**src/rtl/traffic_pkg.sv**
```systemverilog
// Shared types and constants for the traffic light timebase.
// Phase durations are expressed in ticks of the phase timer.
package traffic_pkg;

    typedef enum logic [1:0] {
        IDLE = 2'd0,
        RUN  = 2'd1,
        HOLD = 2'd2
    } timer_state_t;

    localparam int unsigned DIV_MAX_BOARD = 26_999_999;
    localparam int unsigned DIV_MAX_SIM   = 3;

    localparam int unsigned PHASE_GREEN  = 20;
    localparam int unsigned PHASE_YELLOW = 3;
    localparam int unsigned PHASE_RED    = 15;

    function automatic int unsigned div_width(input int unsigned dmax);
        return (dmax == 0) ? 1 : $clog2(dmax + 1);
    endfunction

endpackage

```
**src/rtl/phase_timer_if.sv**
```systemverilog
// Load/pause controls and countdown status of one phase timer.
// The controller is the master, the timer the slave.
interface phase_timer_if #(
    parameter int SEC_W = 6
);
    logic             load;
    logic [SEC_W-1:0] load_value;
    logic             pause;
    logic             tick;
    logic [SEC_W-1:0] remaining;
    logic             busy;
    logic             expired;

    modport master (
        output load,
        output load_value,
        output pause,
        input  tick,
        input  remaining,
        input  busy,
        input  expired
    );

    modport slave (
        input  load,
        input  load_value,
        input  pause,
        output tick,
        output remaining,
        output busy,
        output expired
    );
endinterface

```
**src/rtl/phase_timer_tick_prescaler.sv**
```systemverilog
// Free-running 0..DIV_MAX clock divider with synchronous clear.
// wrap is combinational at the terminal count.
module tick_prescaler
    import traffic_pkg::*;
#(
    parameter int unsigned DIV_MAX = DIV_MAX_SIM
) (
    input  logic clock,
    input  logic reset_n,
    input  logic clear,
    input  logic enable,
    output logic wrap
);
    localparam int unsigned DIV_W = div_width(DIV_MAX);
    localparam logic [DIV_W-1:0] TERM = DIV_W'(DIV_MAX);

    logic [DIV_W-1:0] cnt_q;
    logic [DIV_W-1:0] cnt_d;

    assign wrap = (cnt_q == TERM);

    always_comb begin
        cnt_d = cnt_q;
        if (clear) begin
            cnt_d = '0;
        end else if (enable) begin
            cnt_d = wrap ? '0 : cnt_q + 1'b1;
        end
    end

    always_ff @(posedge clock or negedge reset_n) begin
        if (!reset_n) begin
            cnt_q <= '0;
        end else begin
            cnt_q <= cnt_d;
        end
    end

endmodule

```
**src/rtl/phase_timer.sv**
```systemverilog
// Tick timebase and phase countdown with pause/hold and reload.
// All outputs are registered.
module phase_timer
    import traffic_pkg::*;
#(
    parameter int unsigned DIV_MAX = DIV_MAX_SIM,
    parameter int          SEC_W   = 6
) (
    input  logic          clock,
    input  logic          reset_n,
    phase_timer_if.slave  tmr
);
    localparam logic [SEC_W-1:0] ONE = SEC_W'(1);

    timer_state_t     state_q;
    logic [SEC_W-1:0] rem_q;
    logic             tick_q;
    logic             exp_q;
    logic             busy_q;
    logic             wrap;
    logic             w;

    assign w = wrap & ~tmr.pause & ~tmr.load;

    tick_prescaler #(
        .DIV_MAX (DIV_MAX)
    ) u_pre (
        .clock   (clock),
        .reset_n (reset_n),
        .clear   (tmr.load),
        .enable  (~tmr.pause),
        .wrap    (wrap)
    );

    always_ff @(posedge clock or negedge reset_n) begin
        if (!reset_n) begin
            state_q <= IDLE;
            rem_q   <= '0;
            tick_q  <= 1'b0;
            exp_q   <= 1'b0;
            busy_q  <= 1'b0;
        end else begin
            tick_q <= w;
            exp_q  <= 1'b0;
            if (tmr.load) begin
                rem_q <= tmr.load_value;
                if (tmr.load_value == '0) begin
                    exp_q   <= 1'b1;
                    state_q <= IDLE;
                    busy_q  <= 1'b0;
                end else begin
                    state_q <= tmr.pause ? HOLD : RUN;
                    busy_q  <= 1'b1;
                end
            end else if (tmr.pause) begin
                if (state_q != IDLE) begin
                    state_q <= HOLD;
                end
            end else if (state_q != IDLE) begin
                // A frozen terminal count wraps on the resume edge,
                // so a pause shifts later events by exactly its length.
                state_q <= RUN;
                if (w) begin
                    if (rem_q == ONE) begin
                        rem_q   <= '0;
                        exp_q   <= 1'b1;
                        state_q <= IDLE;
                        busy_q  <= 1'b0;
                    end else begin
                        rem_q <= rem_q - ONE;
                    end
                end
            end
        end
    end

    assign tmr.tick      = tick_q;
    assign tmr.remaining = rem_q;
    assign tmr.busy      = busy_q;
    assign tmr.expired   = exp_q;

endmodule
```
**src/flat_wrapper.sv**
```systemverilog
// flat-port wrapper written by rule: the top's interface ports become plain ports
module phase_timer_flat import traffic_pkg::*;
#(
    parameter int unsigned DIV_MAX = DIV_MAX_SIM,
    parameter int          SEC_W   = 6
)
  (clock, reset_n, tmr_load, tmr_load_value, tmr_pause, tmr_tick, tmr_remaining, tmr_busy, tmr_expired);
  phase_timer_if #(.SEC_W(SEC_W)) tmr_i ();
  input  logic clock;
  input  logic reset_n;
  input wire logic [$bits(tmr_i.load)-1:0] tmr_load;
  input wire logic [$bits(tmr_i.load_value)-1:0] tmr_load_value;
  input wire logic [$bits(tmr_i.pause)-1:0] tmr_pause;
  output wire logic [$bits(tmr_i.tick)-1:0] tmr_tick;
  output wire logic [$bits(tmr_i.remaining)-1:0] tmr_remaining;
  output wire logic [$bits(tmr_i.busy)-1:0] tmr_busy;
  output wire logic [$bits(tmr_i.expired)-1:0] tmr_expired;
  assign tmr_i.load = tmr_load;
  assign tmr_i.load_value = tmr_load_value;
  assign tmr_i.pause = tmr_pause;
  assign tmr_tick = tmr_i.tick;
  assign tmr_remaining = tmr_i.remaining;
  assign tmr_busy = tmr_i.busy;
  assign tmr_expired = tmr_i.expired;
  phase_timer #(.DIV_MAX(DIV_MAX), .SEC_W(SEC_W)) u_core (.clock(clock), .reset_n(reset_n), .tmr(tmr_i));
endmodule
```
**config.mk**
```make
export PLATFORM = ihp-sg13g2
export DESIGN_NAME = phase_timer_flat
export DESIGN_NICKNAME = d
export VERILOG_FILES = /design/src/rtl/traffic_pkg.sv /design/src/rtl/phase_timer_if.sv /design/src/rtl/phase_timer_tick_prescaler.sv /design/src/rtl/phase_timer.sv /design/src/flat_wrapper.sv
export SDC_FILE = /design/constraint.sdc
export NUM_CORES = 1
export LEC_CHECK = 0
export BUFFER_PORTS_ARGS = -buffer_cell sg13g2_buf_1
export CORE_AREA = 22 22 85 88
export DETAILED_ROUTE_END_ITERATION = 8
export DIE_AREA = 0 0 107 110
export HOLD_SLACK_MARGIN = 0.1
export MAX_ROUTING_LAYER = Metal4
export PLACE_DENSITY = 0.51
export SLEW_MARGIN = 20
export SYNTH_ARGS = -nofsm -noshare
export SYNTH_HDL_FRONTEND = slang
export SYNTH_SLANG_ARGS = --single-unit
```
**constraint.sdc**
```tcl
create_clock -name clock -period 1.4 [get_ports clock]
set_clock_uncertainty 0.2 [all_clocks]
set_input_delay 0.07 -clock clock [delete_from_list [all_inputs] [get_ports clock]]
set_output_delay 0.07 -clock clock [all_outputs]
set_load 0.05 [all_outputs]
```
# Word-level counts from Yosys, hierarchy flattened
# Index checks and enable logic that the tools add are counted.
# Widths: inputs -> output; s select.
[totals]
romBits = 0
register_bits = 13
wordCells = 50
ramBits = 0
out_inout_bits = 9
input_bits = 10
latch_bits = 0
mem_count = 0
[classes]
n_reduce_logical = 7
order_cmp = 0
muxes = 28
n_addsub = 2
bitwise = 4
mul = 0
shift = 0
div_mod_pow = 0
eq_ne = 3
[ops]
columns = ["cell", "count"]
rows = [
  ["$mux 6", 5],
  ["$mux 2", 10],
  ["$mux 1", 13],
  ["$reduce_bool 2->1", 4],
  ["$eq 6x1->1 const B", 1],
  ["$logic_not 6->1", 1],
  ["$sub 6x1->6 const B", 1],
  ["$reduce_and 4->1", 1],
  ["$reduce_and 3->1", 1],
  ["$add 2x1->2 const B", 1],
  ["$and 1x1->1", 2],
  ["$eq 2x2->1 const B", 1],
  ["$ne 2x2->1 const B", 1],
  ["$not 1->1", 2],
]

# Longest topological paths before layout
# Gate-level depths: netlist of run 1.
[depth]
ltp_word = 7
depth_mapped = 5
ltp_nobuf = 4

# Cells and area by module
# From an unflattened synthesis of run 1, not the netlist that was laid out.
[unflattened]
hier_cells = 68
hier_area_um2 = 1192.0
[by_module_without_submodules]
columns = ["mod", "seq_area_each_um2", "instances", "cells_each", "area_per_inst_um2"]
rows = [
  ["phase_timer", 538.9, 1, 59, 1017.8],
  ["tick_prescaler", 98.0, 1, 9, 174.2],
]

# Least setup slack after synthesis of run 1
# OpenSTA, ideal clock, no wires.
[synth_timing]
path_type = "register -> register"
from = "register u_core.rem_q[0], in the netlist u_core.tmr.remaining[0]"
to = "register u_core.rem_q[3], in the netlist u_core.tmr.remaining[3]"
slack_ns = 0.243
setup_time_ns = 0.126
required_time_ns = 1.074
path_buffers = 0
arrival_ns = 0.831
period_less_slack_ns = 1.157
stages_incl_launch_ff = 5
cell_sequence = "dfrbpq_1 or3_2 nor3_1 xnor2_1 o21ai_1"
[synth_between]
elab_chain_len = 6
elab_cells_between_ends = 7
cone_classes = "1 x add/sub; 1 x eq/ne; 5 x mux"
[synth_rtl]
columns = ["item", "line_no", "rtl"]
rows = [
  ["start: declaration", "phase_timer.sv:16", "logic [SEC_W-1:0] rem_q;"],
  ["start signal: assignment", "phase_timer.sv:46", "rem_q <= tmr.load_value;"],
  ["start signal: assignment", "phase_timer.sv:70", "rem_q <= rem_q - ONE;"],
  ["$sub 6x1->6 or $eq 6x1->1 (tied branches)", "phase_timer.sv:70, phase_timer.sv:64", ""],
  ["$mux 6 *", "phase_timer.sv:64", "if (rem_q == ONE) begin"],
  ["$mux 6 *", "phase_timer.sv:63", "if (w) begin"],
  ["$mux 6 *", "phase_timer.sv:59", "end else if (state_q != IDLE) begin"],
  ["$mux 6 *", "phase_timer.sv:55", "end else if (tmr.pause) begin"],
  ["$mux 6 *", "phase_timer.sv:45", "if (tmr.load) begin"],
]
# Mark *: on every way between the ends. The rest lies on a longest branch, timed or not. The select of a mux whose other input is x is not followed.
# A chain may end at the register's enable or synchronous reset.

# Worst setup path in the final report of run 1
[layout_timing]
from = "input port tmr_load"
to = "register u_core.rem_q[0], in the netlist u_core.tmr.remaining[0]"
[layout_between]
elab_chain_len = 4
elab_cells_between_ends = 7
cone_classes = "1 x eq/ne; 1 x mux; 2 x bitwise; 3 x reduce/logical"
[layout_rtl]
columns = ["item", "line_no", "rtl"]
rows = [
  ["start: declaration", "flat_wrapper.sv:11", "input wire logic [$bits(tmr_i.load)-1:0] tmr_load;"],
  ["$not 1->1", "phase_timer.sv:23", "assign w = wrap & ~tmr.pause & ~tmr.load;"],
  ["$and 1x1->1", "phase_timer.sv:23", ""],
  ["$reduce_bool 2->1 (no line)", "n/a", ""],
  ["$reduce_and 3->1 (no line)", "n/a", ""],
]
# Several ways; a longest one is shown, not always the timed one.

==> flow_metrics.tcl, run 1 <==
set metrics [dict create \
    antenna_found_initial 0 \
    setup_viol 0 \
    drive_gt1_frac 0.0900 \
    leakagePower_nw 162 \
    nNetsFinal 111 \
    clk_pin_slew_ns 0.08 \
    grt_pass1_wl_um 3700 \
    syn_nets 77 \
    p_seq_frac 0.691 \
    rr_endpoint "u_core.tmr.busy" \
    die_x_um 107 \
    min_delay_worst_endpoint "u_core.tmr.tick" \
    hold_viol 0 \
    reg2reg_slack_ns 0.14 \
    crit_top_cell "dlygate4sd3_1" \
    seq_area_frac_synth 0.529 \
    vias 566 \
    status "finished clean" \
    comb_power_share 0.150 \
    seq_area_um2 637 \
    end_kind "register" \
    multiInputGateArea_um2 532 \
    ys_ff_latch 13 \
    max_slew_margin 0.869 \
    rr_worst_depth 4 \
    area_growth_pct 28.1 \
    cp.required_ns 1.26 \
    cap_violations 0 \
    cp_slowest_cell "dlygate4sd3_1" \
    swShare 0.211 \
    worstPathArrival_ns 1.18 \
    synth_cells 67 \
    tightestPinTransition_ns 0.327 \
    final_common_cell "buf_1" \
    coreArea_um2 4040 \
    io_pins 19 \
    cp-startpoint "tmr_load" \
    max-vdd-ir-drop_v 0.00132 \
    drv_fanout 0 \
    holdPathStages 4 \
    insertion_delay_ns 0.18 \
    die_y_um 110 \
    synth_flop_cell "dfrbpq_1" \
    fin_crit_ns 1.32 \
    clk_path_buf_depth 2 \
    grt_usage 0.0407 \
    hpwl_um 1800 \
    synth.distinct_cells 21 \
    p_per_area_nw_per_um2 506 \
    drtIter0Drc 57 \
    cts_resized 0 \
    critPathTopFamily "buffers and inverters" \
    gp_congestion 0.567 \
    fmax_mhz 759 \
    route.detailed.drc 0 \
    routed_wl_um 2370 \
    root_buffer "buf_2" \
    path_depth 5 \
    rr_startpoint "u_core.u_pre.cnt_q[0]" \
    worstHoldPathType "in -> reg" \
    fin_crit_sh 0.941 \
    htreeDepth 1 \
    syn_area_um2 1200 \
    slew_violations 0 \
    cts_buffers 3 \
    taps 0 \
    yosys_warnings 1 \
    numPlacedInstances 86 \
    cp-start-kind "input port" \
    io_buffers 18 \
    hold_start "tmr_pause" \
    numClockSinks 13 \
    path_cells "dlygate4sd3_1, buf_1, nand2_1, dlygate4sd3_1, o21ai_1" \
    pwr-share-clk 0.160 \
    intPower_mw 0.614 \
    synth.avg_cell_area_um2 18.0 \
    finalNonFillerCells 100 \
    n_antenna_cell 0 \
    crit_type "in -> reg" \
    die-area_um2 11800 \
    first_global_vias 598 \
    grt_max_degree 9 \
    fillers 267 \
    rows 17 \
    holdWs_ns 0.104 \
    slowest_delay_ns 0.45 \
    vias_per_cell 5.66 \
    cts_tree "done" \
    cp.buffers_inverters 3 \
    timing.setup.tns_ns 0 \
    grt-ovfl-total 0 \
    critical_path_peak_fanout 8 \
    initial_utilization 0.298 \
    switching_power_mw 0.164 \
    dr.pass1.iters 4 \
    wire_per_inst_um 23.7 \
    final_cell_mix "buf_1 (20), dfrbpq_1 (13), dlygate4sd3_1 (11)" \
    final_antenna_net_count 0 \
    rsz0062_at_grt "no" \
]
[cells in the mapped netlist, drive strengths merged (2+ instances only)]
library cell / number / area (µm²)
buf: 3 / 29.0
dfrbpq: 13 / 637
nand2: 8 / 58.1
nand3b: 2 / 25.4
nor2: 6 / 47.2
nor2b: 3 / 27.2
nor3: 3 / 27.2
nor4: 5 / 87.1
o21ai: 9 / 81.6
xnor2: 7 / 102
[worst register-to-register path, stage delays in order (launching register included)]
cell,delay (ns)
dfrbpq_1,0.21
nand3b_1,0.30
nor2_1,0.22
nor2b_1,0.15
o21ai_1,0.08
[cell type report]
type / instances / area share
clock buffer: 3 / 0.0177
multi-input combinational: 50 / 0.345
sequential: 13 / 0.413
timing repair buffer: 32 / 0.217
clock inverter: 1 / 0.00353
inverter: 1 / 0.00353
[sequential cells by signal (all words and copies together) (netlist names)]
name	count
u_core.tmr.tick	1
u_core.tmr.expired	1
u_core.u_pre.cnt_q	2
u_core.tmr.busy	1
u_core.state_q	2
u_core.tmr.remaining	6
[power by group through the flow]
stage          logic [mW]  registers, mW  clock network, mW
6_report            0.117          0.538              0.124
3_3_place_gp       0.0998          0.548                  0
3_5_place_dp       0.0996          0.548                  0
4_1_cts             0.118          0.538              0.126
2_1_floorplan      0.0394          0.574                  0
5_1_grt             0.126          0.539              0.136
[cells by family (layout without fill, tap and decap cells)]
group,Yosys count,in the layout,synth area share
simple gates,32,32,0.271
flops,13,13,0.529
xor+xnor,7,7,0.0845
compound gates,11,11,0.0860
buf+inv,4,37,0.0287
[stage by stage]
step,worst slack [ns],utilization,total power [mW],cell area (µm²)
after global routing,0.0302,0.381,0.802,1540
after detailed placement,0.156,0.330,0.648,1340
after global placement,0.162,0.330,0.647,1340
final,0.0823,0.381,0.779,1540
after CTS,0.0342,0.383,0.782,1550
after floorplan,0.243,-,0.614,1200
[metal layers]
layer	GRT usage	vias to the layer above	wire (µm)
Metal1	-	304	-
Metal2	0.0842	256	1490
Metal3	0.0385	6	873
Metal4	0	0	9
Metal5	-	-	0
[how the worst max path moves through the flow]
| stage | slack, ns | end |
|---|---|---|
| 2_1_floorplan | 0.24 | u_core.tmr.remaining[3] |
| 3_3_place_gp | 0.16 | u_core.tmr.busy |
| 3_5_place_dp | 0.16 | u_core.tmr.busy |
| 4_1_cts | 0.03 | u_core.tmr.remaining[1] |
| 5_1_grt | 0.03 | u_core.tmr.remaining[0] |
| 6_report | 0.08 | u_core.tmr.remaining[0] |
[what timing repair did]
item	in CTS	in global routing
hold buffers	11	0
hold endpoints to repair	18	0
setup endpoints to repair	0	1
setup buffers	0	0
(Power assumes the default switching activity.)
==> run 2, diff against run 1 <==
CELL_PAD_IN_SITES_DETAIL_PLACEMENT = 0   (was not set)
CELL_PAD_IN_SITES_GLOBAL_PLACEMENT = 1   (was not set)
HOLD_SLACK_MARGIN = 0.08   (was 0.1)
PLACE_DENSITY = 0.62   (was 0.51)
==> flow_metrics.tcl, run 2 (synthesized netlist as in run 1, its figures left out) <==
set metrics [dict create \
    status "finished clean" \
    cp-start-kind "input port" \
    vias 567 \
    p_seq_frac 0.686 \
    dr.pass1.iters 3 \
    crit_top_cell "buf_1" \
    min_delay_worst_endpoint "u_core.u_pre.cnt_q[0]" \
    dr_wl_metal3_um 846 \
    hold_start "u_core.u_pre.cnt_q[0]" \
    fin_crit_sh 0.941 \
    timing.setup.tns_ns 0 \
    drive_gt1_frac 0.0962 \
    holdPathStages 2 \
    gr-max-usage-layer "Metal2" \
    critical_path_peak_fanout 8 \
    rows 17 \
    postCtsSetupBuffers 0 \
    antenna_found_initial 0 \
    area_growth_pct 32.9 \
    metal2_length_um 1480 \
    grtUsagemetal3 0.0401 \
    comb_power_share 0.157 \
    p_per_area_nw_per_um2 489 \
    drtIter0Drc 46 \
    io_buffers 18 \
    end_kind "register" \
    route.detailed.drc 0 \
    coreArea_um2 4040 \
    worstPathArrival_ns 1.18 \
    hold_viol 0 \
    final_common_cell "buf_1" \
    max_slew_margin 0.901 \
    first_global_vias 620 \
    insertion_delay_ns 0.18 \
    max-vdd-ir-drop_v 0.00213 \
    n_antenna_cell 0 \
    switching_power_mw 0.162 \
    wl_metal4_um 14 \
    cts_buffers 3 \
    tightestPinTransition_ns 0.249 \
    pwr-share-clk 0.156 \
    die_y_um 110 \
    numClockSinks 13 \
    path_cells "dlygate4sd3_1, buf_1, nand3b_1, buf_1, nor2_1, nor2b_1, o21ai_1" \
    swShare 0.207 \
    grt_util_metal4 0 \
    cap_violations 0 \
    rr_endpoint "u_core.tmr.busy" \
    leakagePower_nw 159 \
    die-area_um2 11800 \
    drv_fanout 0 \
    use_metal2 0.0866 \
    fmax_mhz 759 \
    worstHoldPathType "reg -> reg" \
    critPathTopFamily "buffers and inverters" \
    rr_worst_depth 5 \
    io_pins 19 \
    grt-ovfl-total 0 \
    numPlacedInstances 86 \
    intPower_mw 0.620 \
    rr_startpoint "u_core.u_pre.cnt_q[0]" \
    clk_path_buf_depth 2 \
    grt_pass1_wl_um 3810 \
    finalNonFillerCells 104 \
    rsz0062_at_grt "no" \
    crit_type "in -> reg" \
    hpwl_um 1830 \
    cts_tree "done" \
    cp.required_ns 1.26 \
    initial_utilization 0.298 \
    die_x_um 107 \
    setup_viol 0 \
    wire_per_inst_um 22.5 \
    gp_congestion 0.568 \
    nNetsFinal 115 \
    final_cell_mix "buf_1 (20), dlygate4sd3_1 (14), dfrbpq_1 (13)" \
    final_antenna_net_count 0 \
    slowest_delay_ns 0.36 \
    routed_wl_um 2350 \
    reg2reg_slack_ns 0.25 \
    clk_pin_slew_ns 0.07 \
    root_buffer "buf_2" \
    grt_max_degree 9 \
    grt_usage 0.0421 \
    cp.buffers_inverters 3 \
    taps 0 \
    vias_per_cell 5.45 \
    slew_violations 0 \
    htreeDepth 1 \
    cp_slowest_cell "dlygate4sd3_1" \
    largest_reg_flops 6 \
    fin_crit_ns 1.32 \
]
-- run 2: stage by stage --
stage / setup slack, ns / total power [mW] / utilization / instance area, µm² / hold slack (ns)
after detailed placement: 0.262 / 0.648 / 0.330 / 1340 / 0.0462
after floorplan: 0.243 / 0.614 / - / 1200 / -0.0773
final: 0.0830 / 0.782 / 0.396 / 1600 / 0.121
after CTS: 0.0537 / 0.789 / 0.395 / 1600 / 0.123
after global routing: 0.0111 / 0.812 / 0.396 / 1600 / 0.140
after global placement: 0.253 / 0.647 / 0.330 / 1340 / 0.0437
-- run 2: power groups by stage --
stage               clock network (mW)  logic, mW  registers, mW
finish                           0.122      0.123          0.536
global route                     0.141      0.134          0.538
CTS                              0.129      0.124          0.536
detailed placement                   0      0.101          0.547
global placement                     0      0.100          0.547
floorplan                            0     0.0394          0.574
-- run 2: cell type report --
cell class / instances / area, µm²
Multi-Input combinational cell: 50 / 532
Sequential cell: 13 / 637
Inverter: 1 / 5.44
Timing Repair Buffer: 36 / 392
Clock buffer: 3 / 27.2
Fill cell: 265 / 2440
Clock inverter: 1 / 5.44
-- run 2: per-layer routing --
layer,vias to the layer above,part of all wire
Metal2,250,0.63
Metal5,-,0
Metal3,4,0.36
Metal4,0,0.0060
Metal1,313,-
-- run 2: timing repair --
action                     4_1_cts  5_1_grt
gates resized for setup          0        1
hold endpoints to repair        20        0
setup endpoints to repair        0        3
hold buffers                    14        0
-- run 2: worst max-delay path by stage --
stage                              endpoint  cells past startpoint               startpoint
floorplan           u_core.tmr.remaining[3]                      4  u_core.tmr.remaining[0]
global placement            u_core.tmr.busy                      6                tmr_pause
detailed placement  u_core.tmr.remaining[4]                      6                tmr_pause
CTS                 u_core.tmr.remaining[4]                      6                 tmr_load
global route                u_core.tmr.busy                      7                tmr_pause
finish                      u_core.tmr.busy                      7                tmr_pause
-- run 2: worst reg2reg max path: stages (launching register included) --
cell and delay [ns]:
dfrbpq_1 0.21, nand3b_1 0.09, buf_1 0.17, nor2_1 0.16, nor2b_1 0.14, o21ai_1 0.08
